`src/rtl/seq_det_pkg.sv`:
```
// Shared types and default sizing for the serial pattern detector.
package seq_det_pkg;

   typedef enum logic [1:0] {
      IDLE   = 2'd0,
      SHIFT  = 2'd1,
      REPORT = 2'd2
   } state_t;

   localparam int DEF_WORD_W = 8;
   localparam int DEF_PAT_W  = 3;
   localparam int DEF_CNT_W  = 4;

   // Smallest hit-count width that can hold WORD_W hits for the default word size.
   localparam int MIN_CNT_W  = $clog2(DEF_WORD_W + 1);

   function automatic int min_cnt_w(input int word_w);
      return $clog2(word_w + 1);
   endfunction

endpackage

```
`src/rtl/seq_match_core.sv`:
```
// Bit-serial pattern matcher: prior-bit history plus fill counter, compared
// together with the incoming bit, with optional history clear on a hit.
module seq_match_core
   import seq_det_pkg::*;
#(
   parameter int PAT_W = DEF_PAT_W
) (
   input  logic             clk,
   input  logic             rst_n,
   input  logic             data_bit,
   input  logic             push,
   input  logic             clear,
   input  logic [PAT_W-1:0] pattern,
   input  logic             overlap,
   output logic             hit
);

   localparam int FILL_W = $clog2(PAT_W + 1);
   localparam logic [FILL_W-1:0] FILL_MAX = FILL_W'(PAT_W - 1);

   logic [PAT_W-1:0]  window;
   logic [FILL_W-1:0] fill_reg, fill_next;
   logic              full;
   logic              drop_history;

   // Only the PAT_W-1 previous bits are stored; the incoming bit completes the window.
   assign full         = (fill_reg >= FILL_MAX);
   assign hit          = push && full && (window == pattern);
   assign drop_history = clear || (hit && !overlap);

   generate
      if (PAT_W > 1) begin : g_hist
         logic [PAT_W-2:0] hist_reg;

         assign window = {hist_reg, data_bit};

         always_ff @(posedge clk) begin
            if (!rst_n || drop_history) begin
               hist_reg <= '0;
            end else if (push) begin
               hist_reg <= window[PAT_W-2:0];
            end
         end
      end else begin : g_no_hist
         assign window = data_bit;
      end
   endgenerate

   always_comb begin
      fill_next = fill_reg;
      if (drop_history) begin
         fill_next = '0;
      end else if (push && !full) begin
         fill_next = fill_reg + FILL_W'(1);
      end
   end

   always_ff @(posedge clk) begin
      if (!rst_n) begin
         fill_reg <= '0;
      end else begin
         fill_reg <= fill_next;
      end
   end

endmodule

```
`src/rtl/seq_detect_ctrl.sv`:
```
// Word-level pattern-hit counter: accepts a word, shifts it MSB-first through
// seq_match_core and reports the hit count. SEQ_CTRL_HIT_MASK_EN adds m_hit_mask.
module seq_detect_ctrl
   import seq_det_pkg::*;
#(
   parameter int WORD_W = DEF_WORD_W,
   parameter int PAT_W  = DEF_PAT_W,
   parameter int CNT_W  = DEF_CNT_W
) (
   input  logic              clk,
   input  logic              rst_n,
   input  logic              s_valid,
   output logic              s_ready,
   input  logic [WORD_W-1:0] s_data,
   input  logic [PAT_W-1:0]  cfg_pattern,
   input  logic              cfg_overlap,
   output logic              m_valid,
   input  logic              m_ready,
   output logic [CNT_W-1:0]  m_count,
   output logic              busy
`ifdef SEQ_CTRL_HIT_MASK_EN
   ,
   output logic [WORD_W-1:0] m_hit_mask
`endif
);

   localparam int IDX_W = (WORD_W > 1) ? $clog2(WORD_W) : 1;
   localparam logic [CNT_W-1:0] CNT_MAX = '1;

   generate
      if (PAT_W < 1 || WORD_W < PAT_W || CNT_W < min_cnt_w(WORD_W)) begin : g_bad_params
         $error("seq_detect_ctrl: illegal WORD_W/PAT_W/CNT_W combination");
      end
   endgenerate

   state_t            state_reg, state_next;
   logic [WORD_W-1:0] data_reg;
   logic [PAT_W-1:0]  pat_reg;
   logic              ovl_reg;
   logic [IDX_W-1:0]  idx_reg;
   logic [CNT_W-1:0]  cnt_reg;
   logic              accept;
   logic              push;
   logic              hit;

   assign accept = (state_reg == IDLE) && s_valid;
   assign push   = (state_reg == SHIFT);

   always_comb begin
      state_next = state_reg;
      s_ready    = 1'b0;
      m_valid    = 1'b0;
      busy       = 1'b0;
      case (state_reg)
         IDLE: begin
            s_ready = 1'b1;
            if (s_valid) state_next = SHIFT;
         end
         SHIFT: begin
            busy = 1'b1;
            if (idx_reg == '0) state_next = REPORT;
         end
         REPORT: begin
            busy    = 1'b1;
            m_valid = 1'b1;
            if (m_ready) state_next = IDLE;
         end
         default: state_next = IDLE;
      endcase
   end

   always_ff @(posedge clk) begin
      if (!rst_n) begin
         state_reg <= IDLE;
         data_reg  <= '0;
         pat_reg   <= '0;
         ovl_reg   <= 1'b0;
         idx_reg   <= '0;
         cnt_reg   <= '0;
      end else begin
         state_reg <= state_next;
         if (accept) begin
            data_reg <= s_data;
            pat_reg  <= cfg_pattern;
            ovl_reg  <= cfg_overlap;
            idx_reg  <= IDX_W'(WORD_W - 1);
            cnt_reg  <= '0;
         end else if (push) begin
            idx_reg <= idx_reg - IDX_W'(1);
            if (hit && cnt_reg != CNT_MAX) cnt_reg <= cnt_reg + CNT_W'(1);
         end
      end
   end

   assign m_count = cnt_reg;

   seq_match_core #(
      .PAT_W (PAT_W)
   ) u_core (
      .clk      (clk),
      .rst_n    (rst_n),
      .data_bit (data_reg[idx_reg]),
      .push     (push),
      .clear    (accept),
      .pattern  (pat_reg),
      .overlap  (ovl_reg),
      .hit      (hit)
   );

`ifdef SEQ_CTRL_HIT_MASK_EN
   logic [WORD_W-1:0] mask_reg;

   always_ff @(posedge clk) begin
      if (!rst_n || accept) begin
         mask_reg <= '0;
      end else if (push && hit) begin
         mask_reg[idx_reg] <= 1'b1;
      end
   end

   assign m_hit_mask = mask_reg;
`endif

endmodule

```
`config.mk`:
```
export PLATFORM = ihp-sg13g2
export DESIGN_NAME = seq_detect_ctrl
export DESIGN_NICKNAME = d
export VERILOG_FILES = /design/src/rtl/seq_det_pkg.sv /design/src/rtl/seq_match_core.sv /design/src/rtl/seq_detect_ctrl.sv
export SDC_FILE = /design/constraint.sdc
export NUM_CORES = 1
export LEC_CHECK = 0
export ABC_AREA = 1
export BUFFER_PORTS_ARGS = -buffer_cell sg13g2_buf_2
export CAP_MARGIN = 20
export CORE_MARGIN = 35
export CORE_UTILIZATION = 40
export DETAILED_ROUTE_END_ITERATION = 10
export PLACE_DENSITY = 0.67
export RECOVER_POWER = 50
export SLEW_MARGIN = 20
export SYNTH_ARGS = -nofsm -noshare
export SYNTH_HDL_FRONTEND = slang
export SYNTH_SLANG_ARGS = --single-unit
```
`constraint.sdc`:
```
create_clock -name clk -period 1.1 [get_ports clk]
set_clock_uncertainty 0.05 [all_clocks]
set_input_delay 0.33 -clock clk [delete_from_list [all_inputs] [get_ports clk]]
set_output_delay 0.33 -clock clk [all_outputs]
set_load 0.01 [all_outputs]
```
==> results of run 1 <==
==> area by class of cell <==
cell class                      count  area share, %
Clock buffer                        5           2.40
Clock inverter                      3          0.541
Sequential cell                    25           40.7
Tie cell                           25           6.01
Inverter                           25           5.11
Multi-Input combinational cell     99           31.1
Timing Repair Buffer               50           14.1
==> worst max path at each step <==
stage	end	cells past startpoint	slack, ps	startpoint
2_1_floorplan	u_core.fill_reg[0]	9	70	idx_reg[2]
3_5_place_dp	u_core.g_hist.hist_reg[0]	9	-60	idx_reg[2]
5_1_grt	m_count[0]	11	-160	idx_reg[2]
6_report	m_count[1]	11	-60	idx_reg[2]
4_1_cts	m_count[1]	10	-20	idx_reg[2]
3_3_place_gp	u_core.g_hist.hist_reg[1]	9	-10	idx_reg[2]
==> critical path, cell delays in order (launching register included) <==
cell	delay (ps)
dfrbpq_2	240
inv_4	50
nand2_2	50
nand3_1	50
nand3_1	130
nand2_2	70
nand2_2	60
nand2_2	50
nand3_1	130
nand2b_2	50
nand2_1	50
nor2_1	70
==> per-layer routing <==
layer   vias up  GRT usage (%)  part of all wire, %
Metal1      638              -                    -
Metal2      497           7.97                   58
Metal3       20           4.76                   40
Metal4        0         0.0206                  2.4
Metal5        -              0                    0
==> cells in the mapped netlist <==
library cell	number
nand2b_1	3
nand2_2	5
nand2b_2	1
nor2b_1	5
nand2_1	18
buf_1	3
and2_1	1
o21ai_1	14
tiehi	1
inv_4	2
nor2_1	12
dfrbpq_1	25
inv_1	23
xor2_1	2
nor2_2	2
nor3_1	2
nor3_2	1
a21oi_1	23
nand3_1	9
xnor2_1	1
==> stage by stage <==
step | hold WS, ps | utilization, %
final | 257 | 55.8
after global routing | 282 | 55.8
after CTS | 263 | 54.1
after detailed placement | 240 | 50.5
after global placement | 239 | 50.5
after floorplan | 218 | -
==> logic make-up after synthesis <==
kind of cell	after synthesis	share of synthesized area [%]
buffers and inverters	28	7.38
AO/OA/AOI/OAI	37	14.7
flip-flops	25	53.6
XOR/XNOR	3	1.90
other	1	0.317
AND/OR/NAND/NOR	59	22.1
==> repair_timing <==
item                       4_1_cts  5_1_grt
setup endpoints to repair        9       13
setup buffers                   11        7
gates resized for setup          9       15
pin swaps                        7        6
==> power by group <==
group          total [mW]  internal, mW  switching, mW
Clock               0.371         0.176          0.195
Sequential           1.35          1.32         0.0346
Combinational       0.312         0.137          0.175
Total                2.04          1.63          0.405
==> out/results.txt, run 1 <==
Crit Path Class: flip-flop to flip-flop
WL Metal3: 1870 µm
Slew margin rel.: 90.9%
Cell Area, Synth: 0.00229 mm²
Cell Rows: 19
Share of post-route cells with drive strength above 1: 25.0%
Area delta synth->final: 32.1%
I/O pin count: 23
Total Routed Length: 4680 µm
Initial core utilization: 42.2%
Worst Slack Setup Final: -63.2 ps
Mapped Cells: 153
Reg2reg end: m_count[1]
Routed via count: 1155
Placed inst area: 0.00273 mm²
Final setup violation count: 9
Port buffer count: 22
Metal4 wire length: 111 µm
Worst hold path type: flip-flop to flip-flop
Reg-to-reg setup timing slack: -60 ps
Leading cell type in the layout, fill and taps excluded: buf_1
RSZ-0062 raised after global routing: true
Design area: 0.00302 mm²
RD Place Congestion: 0.511
Slew @ Worst Pin: 227 ps
Failing checks: negative setup slack
Placed Cells: 208
Worst skew pair latency: 190 ps
Reg2reg path depth: 11
Maximum clock path buffer count: 2
LEAKAGE: 161 nW
Vias in the first global route: 1134
WL/cell: 20.2 µm
HP Start: data_reg[5]
FF/Latch Area: 0.00123 mm²
Worst Setup End Kind: flip-flop
Htree depth: 2
Final Max Slew Viols: 0
Cell variety after synth: 20
Starting DRT DRC Count: 36
Top cell type by total area after synthesis: dfrbpq_1
Critical Path Start Type: flip-flop
Global-route wire length before repair: 7420 µm
CTS Root Cell: buf_4
Drt drc: 0
FILL cells: 322
Dpl ws: -64.5 ps
Yosys warning count: 1
Area taken by multi-input logic gates: 938 µm²
TritonRoute pass-1 iters: 4
CTS buffer count: 5
Seq/Total Area, Yosys: 53.6%
Remaining antenna violation count after routing: 0
# hold bufs at CTS: 0
Final TNS setup: -318 ps
Wl on Metal2: 2700 µm
Chip Height: 146 µm
Max FO, Critical Path: 7
Die width: 146 µm
Average size of a mapped cell: 14.9 µm²
Worst Hold Path EP: data_reg[5]
Synth top area share: 53.6%
Diodes inserted: 0
Synth top area cells: dfrbpq_1 54%, a21oi_1 9.1%, nand2_1 5.7%, o21ai_1 5.6%, inv_1 5.5%
Tapcells: 0
RR Startpoint: idx_reg[2]
CP arrival: 1180 ps
CTS Sinks: 25
GR Util All Layers: 3.11%
Fin crit period: 1160 ps
Status: finished, violations left
Antenna violations before repair: 0
FF+latch count, synth: 25
CTS tree: done
Most frequent cells in the layout: 26 x buf_1, 25 x tiehi, 24 x inv_1
Hold violation total from the final report: 0
Nets: 247
Post-DP HPWL: 3760 µm
WHS Path Cells: 2
CP required: 1120 ps
Max-fanout violation count: 0
Max Fclk: 0.860 GHz
Max-cap violations: 0
Die Area: 0.0212 mm²
Peak supply drop: 0.00549 V
Final Cycle Share: 106%
Remaining Overflow, GRT: 0
Total power: 2.04 mW
Clock transition at path regs: 50 ps
Via density: 4.98
Core area: 0.00541 mm²
Non-Filler Instances: 232
Pwr Density: 674 mW/mm²
Max FFs per register: 8
Largest net degree at the start of global routing: 9
No activity file was read; power rests on OpenSTA's default activity.
==> inputs of run 2 (changes only) <==
--- a/config.mk
+++ b/config.mk
@@ -9,9 +9,9 @@
 export BUFFER_PORTS_ARGS = -buffer_cell sg13g2_buf_2
 export CAP_MARGIN = 20
 export CORE_MARGIN = 35
-export CORE_UTILIZATION = 40
+export CORE_UTILIZATION = 30
 export DETAILED_ROUTE_END_ITERATION = 10
-export PLACE_DENSITY = 0.67
+export PLACE_DENSITY_LB_ADDON = 0.15
 export RECOVER_POWER = 50
 export SLEW_MARGIN = 20
 export SYNTH_ARGS = -nofsm -noshare
==> out/results.txt, run 2 (synthesized netlist as in run 1, its figures left out) <==
Post-DP HPWL: 3770 µm (+0.22%)
Remaining antenna violation count after routing: 0 (unchanged)
Reg2reg end: m_count[1]
Diodes inserted: 0 (unchanged)
Status: finished, violations left
Share of post-route cells with drive strength above 1: 21.0% (-4.0 points)
Critical Path Start Type: flip-flop
Clock transition at path regs: 50 ps (about the same)
Initial core utilization: 31.6% (-11 points)
Crit Path Class: flip-flop to flip-flop
Port buffer count: 22 (unchanged)
Worst Slack Setup Final: -24.5 ps (+38.7 ps)
Design area: 0.00294 mm² (-2.5%)
GR Util All Layers: 2.65% (-0.45 points)
Slew @ Worst Pin: 188 ps (-39.3 ps)
Metal4 usage in global routing: 0% (-0.021 points)
Hold violation total from the final report: 0 (unchanged)
Max-cap violations: 0 (unchanged)
Remaining Overflow, GRT: 0 (unchanged)
RD Place Congestion: 0.484 (-5.3%)
Reg2reg path depth: 11 (unchanged)
Global-route wire length before repair: 7240 µm (-2.4%)
Max-fanout violation count: 0 (unchanged)
CTS Sinks: 25 (unchanged)
Max Fclk: 0.889 GHz (+3.4%)
Fin crit period: 1120 ps (-38.7 ps)
Final Cycle Share: 102% (-3.5 points)
Max FO, Critical Path: 7 (unchanged)
Metal4 wire length: 11 µm (-90%)
Maximum clock path buffer count: 2 (unchanged)
RR Startpoint: idx_reg[2]
WL/cell: 20.0 µm (-1.0%)
Chip Height: 157 µm (+8.0%)
Placed inst area: 0.00277 mm² (+1.4%)
Wl on Metal2: 2820 µm (+4.3%)
LEAKAGE: 274 nW (+70%)
CP required: 1130 ps (about the same)
Routed via count: 1096 (-5.1%)
Placed Cells: 212 (+1.9%)
I/O pin count: 23 (unchanged)
Critical path launch point: idx_reg[2]
Worst Setup End Kind: flip-flop
Antenna violations before repair: 0 (unchanged)
Worst setup path endpoint: m_count[1]
Cell Rows: 22 (+3)
Most used routing layer: Metal2
Final Max Slew Viols: 0 (unchanged)
Die width: 157 µm (+8.0%)
FILL cells: 490 (+52%)
Metal2 GRT Util: 6.62% (-1.4 points)
Htree depth: 2 (unchanged)
Area delta synth->final: 28.7%
CP arrival: 1150 ps (-30 ps)
WL Metal3: 1750 µm (-6.6%)
Total Routed Length: 4580 µm (-2.3%)
Drt drc: 0 (unchanged)
Reg-to-reg setup timing slack: -20 ps (+40 ps)
Final setup violation count: 6 (-3)
Pwr Density: 684 mW/mm² (+1.5%)
TritonRoute pass-1 iters: 4 (unchanged)
Worst hold path type: flip-flop to flip-flop
Core area: 0.00722 mm² (+33%)
Peak supply drop: 0.00537 V (-2.2%)
Dpl ws: -70.1 ps (-5.65 ps)
Slew margin rel.: 92.5% (+1.6 points)
Fin util: 40.7% (-15 points)
RSZ-0062 raised after global routing: true
Metal3 Use GR: 4.25% (-0.51 points)
Final TNS setup: -66.5 ps (+252 ps)
Leading cell type in the layout, fill and taps excluded: buf_1
Tapcells: 0 (unchanged)
Starting DRT DRC Count: 33 (-8.3%)
CTS Root Cell: buf_4
CTS buffer count: 5 (unchanged)
Failing checks: negative setup slack
Via density: 4.79 (-3.9%)
CTS tree: done
# hold bufs at CTS: 0 (unchanged)
Non-Filler Instances: 229 (-1.3%)
Largest net degree at the start of global routing: 9 (unchanged)
Max FFs per register: 8 (unchanged)
Most frequent cells in the layout: 27 x buf_1, 25 x inv_1, 25 x tiehi
Vias in the first global route: 1201 (+5.9%)
Die Area: 0.0247 mm² (+17%)
Nets: 244 (-1.2%)
Worst skew pair latency: 190 ps (about the same)
run 2: layout make-up:
cell class / count / area (µm²) / share of cell area (%)
inverters: 25 / 149 / 5.06
clock buffers: 5 / 72.6 / 2.47
multi-input cells: 99 / 916 / 31.1
clock inverters: 3 / 16.3 / 0.555
tie cells: 25 / 181 / 6.17
flip-flops and latches: 25 / 1230 / 41.8
repair buffers: 47 / 377 / 12.8
run 2: worst min-delay path by stage:
stage	from	to	slack, ps	cells after the start
floorplan	ovl_reg	ovl_reg	220	2
global placement	pat_reg[1]	pat_reg[1]	240	2
detailed placement	data_reg[6]	data_reg[6]	240	2
CTS	rst_n	data_reg[3]	250	3
global route	rst_n	data_reg[3]	250	3
finish	data_reg[4]	data_reg[4]	250	2
run 2: where the power goes:
group	switching (mW)	internal [mW]
registers	0.0323	1.32
logic	0.164	0.125
clock network	0.198	0.176
total	0.394	1.62
run 2: metrics by stage:
step           hold WS, ps  power (mW)
2_1_floorplan          218        1.52
3_3_place_gp           241        1.62
5_1_grt                255        2.11
3_5_place_dp           236        1.63
4_1_cts                251        2.05
6_report               251        2.01
run 2: metal layers:
| metal | vias to the layer above | share of wire (%) |
|---|---|---|
| Metal1 | 637 | - |
| Metal2 | 455 | 62 |
| Metal3 | 4 | 38 |
| Metal4 | 0 | 0.24 |
| Metal5 | - | 0 |
run 2: critical path, stage by stage (launching register included):
cell      delay, ps
dfrbpq_2        240
inv_4            50
nand2_2          50
nand3_1          40
nand3_1         120
nand2_2          70
nand2_2          50
nand2_2          50
nand3_1         150
nand2b_2         60
nand2_2          50
nor2_2           50
run 2: what timing repair did:
action,in CTS,in global routing
endpoints found under the setup margin,9,16
setup buffers,10,1
resized for setup,10,5
endpoints found under the hold margin,0,0
pin swaps,5,6
==> inputs of run 3 (changes only) <==
--- a/config.mk
+++ b/config.mk
@@ -6,11 +6,11 @@
 export NUM_CORES = 1
 export LEC_CHECK = 0
 export ABC_AREA = 1
-export BUFFER_PORTS_ARGS = -buffer_cell sg13g2_buf_2
 export CAP_MARGIN = 20
 export CORE_MARGIN = 35
 export CORE_UTILIZATION = 30
 export DETAILED_ROUTE_END_ITERATION = 10
+export DONT_BUFFER_PORTS = 1
 export PLACE_DENSITY_LB_ADDON = 0.15
 export RECOVER_POWER = 50
 export SLEW_MARGIN = 20
==> out/results.txt, run 3 (synthesized netlist as in run 1, its figures left out) <==
Top Family by Delay on Critical Path: simple AND/OR/NAND/NOR gates
Top cell by count, worst path: nand3_1
Via density: 5.03 (+5.2%)
Worst Slack Setup Final: -22.3 ps (+2.22 ps)
Status: finished, violations left
Metal2 GRT Util: 6.78% (+0.16 points)
CTS tree: done
Slew margin rel.: 92.2% (-0.29 points)
HP Start: rst_n
Max FO, Critical Path: 7 (unchanged)
Critical path launch point: idx_reg[2]
Final Max Slew Viols: 0 (unchanged)
Initial core utilization: 31.6% (unchanged)
Diodes inserted: 0 (unchanged)
Largest net degree at the start of global routing: 14 (+5)
Post-DP HPWL: 3600 µm (-4.4%)
Failing checks: negative setup slack
CP arrival: 1160 ps (about the same)
RR Startpoint: idx_reg[2]
Worst Setup End Kind: flip-flop
CP max-delay cell: dfrbpq_2
Max Fclk: 0.891 GHz (+0.20%)
Max-fanout violation count: 0 (unchanged)
Area delta synth->final: 21.6%
Pwr Density: 717 mW/mm² (+4.8%)
Maximum clock path buffer count: 2 (unchanged)
Metal4 usage in global routing: 0% (unchanged)
Die Area: 0.0247 mm² (unchanged)
Max stage delay on crit path: 250 ps (about the same)
Share of post-route cells with drive strength above 1: 17.9% (-3.1 points)
Cell breakdown of the critical path: inv_4, nand2_2, nand3_1, nand3_1, nand3_1, nand2_2, nand3_1, nor2b_1, nor2_2
Remaining Overflow, GRT: 0 (unchanged)
Hold violation total from the final report: 0 (unchanged)
Peak supply drop: 0.00391 V (-27%)
Reg-to-reg setup timing slack: -20 ps (about the same)
CP required: 1140 ps (about the same)
Port buffer count: 0 (-100%)
Dpl ws: -73.4 ps (-3.32 ps)
Max-cap violations: 0 (unchanged)
Nets: 222 (-9.0%)
Worst skew pair latency: 200 ps (about the same)
Crit Path Class: flip-flop to flip-flop
Vias in the first global route: 1103 (-8.2%)
Cell Rows: 22 (unchanged)
Routed via count: 1042 (-4.9%)
# hold bufs at CTS: 0 (unchanged)
Clock transition at path regs: 50 ps (about the same)
CTS buffer count: 5 (unchanged)
Die width: 157 µm (unchanged)
Antenna violations before repair: 0 (unchanged)
RD Place Congestion: 0.486 (+0.43%)
RSZ-0062 raised after global routing: true
Metal3 Use GR: 3.73% (-0.52 points)
Chip Height: 157 µm (unchanged)
Tapcells: 0 (unchanged)
CTS Sinks: 25 (unchanged)
Final setup violation count: 5 (-1)
Slew @ Worst Pin: 195 ps (+7.16 ps)
Drt drc: 0 (unchanged)
Leading cell type in the layout, fill and taps excluded: tiehi
CTS Root Cell: buf_4
I/O pin count: 23 (unchanged)
Most frequent cells in the layout: 25 x tiehi, 24 x inv_1, 22 x dfrbpq_1
Min Hold Slack: 166 ps (-85.7 ps)
Max FFs per register: 8 (unchanged)
TritonRoute pass-1 iters: 4 (unchanged)
Worst hold path type: input pin to flip-flop
Global-route wire length before repair: 6790 µm (-6.2%)
Critical Path Start Type: flip-flop
Remaining antenna violation count after routing: 0 (unchanged)
LEAKAGE: 282 nW (+3.0%)
Total Routed Length: 4380 µm (-4.2%)
Starting DRT DRC Count: 31 (-6.1%)
Most used routing layer: Metal2
Core area: 0.00722 mm² (unchanged)
Worst path bufs/invs: 1 (unchanged)
Fin crit period: 1120 ps (-2.22 ps)
Htree depth: 2 (unchanged)
Final Cycle Share: 102% (-0.20 points)
GR Util All Layers: 2.54% (-0.11 points)
WL/cell: 21.2 µm (+6.0%)
## run 3: power breakdown
group	internal, mW	switching (mW)
sequential	1.32	0.0323
clock	0.176	0.202
combinational	0.110	0.155
total	1.60	0.389
## run 3: layer usage
layer | vias up | wire [µm]
Metal4 | 0 | 32
Metal2 | 434 | 2720
Metal1 | 596 | -
Metal5 | - | 0
Metal3 | 12 | 1630
## run 3: area by class of cell
cell class,count,area (µm²)
clock inverters,3,16.3
clock buffers,5,72.6
flip-flops and latches,25,1230
inverters,25,154
multi-input cells,99,936
fillers,490,4450
repair buffers,25,189
tie cells,25,181
## run 3: worst paths after layout
kind,end,cells past startpoint
worst max-delay path,m_count[1],9
worst min-delay path,data_reg[4],2
worst max register to register,m_count[1],9
worst min register to register,pat_reg[1],2
## run 3: repair_timing
action | in CTS | in global routing
gates resized for setup | 9 | 14
pin swaps | 6 | 5
hold endpoints to repair | 0 | 0
setup buffers | 5 | 6
endpoints found under the setup margin | 9 | 10
## run 3: stage by stage
stage | utilization [%] | area (µm²) | setup TNS (ps) | power [mW] | std cells
floorplan | - | 2460 | 0 | 1.52 | 177
global placement | 35.3 | 2550 | -61.5 | 1.59 | 189
detailed placement | 35.3 | 2550 | -378 | 1.59 | 189
CTS | 37.3 | 2700 | -19.7 | 1.99 | 202
global route | 38.5 | 2780 | -897 | 2.09 | 207
finish | 38.5 | 2780 | -59.0 | 1.99 | 207
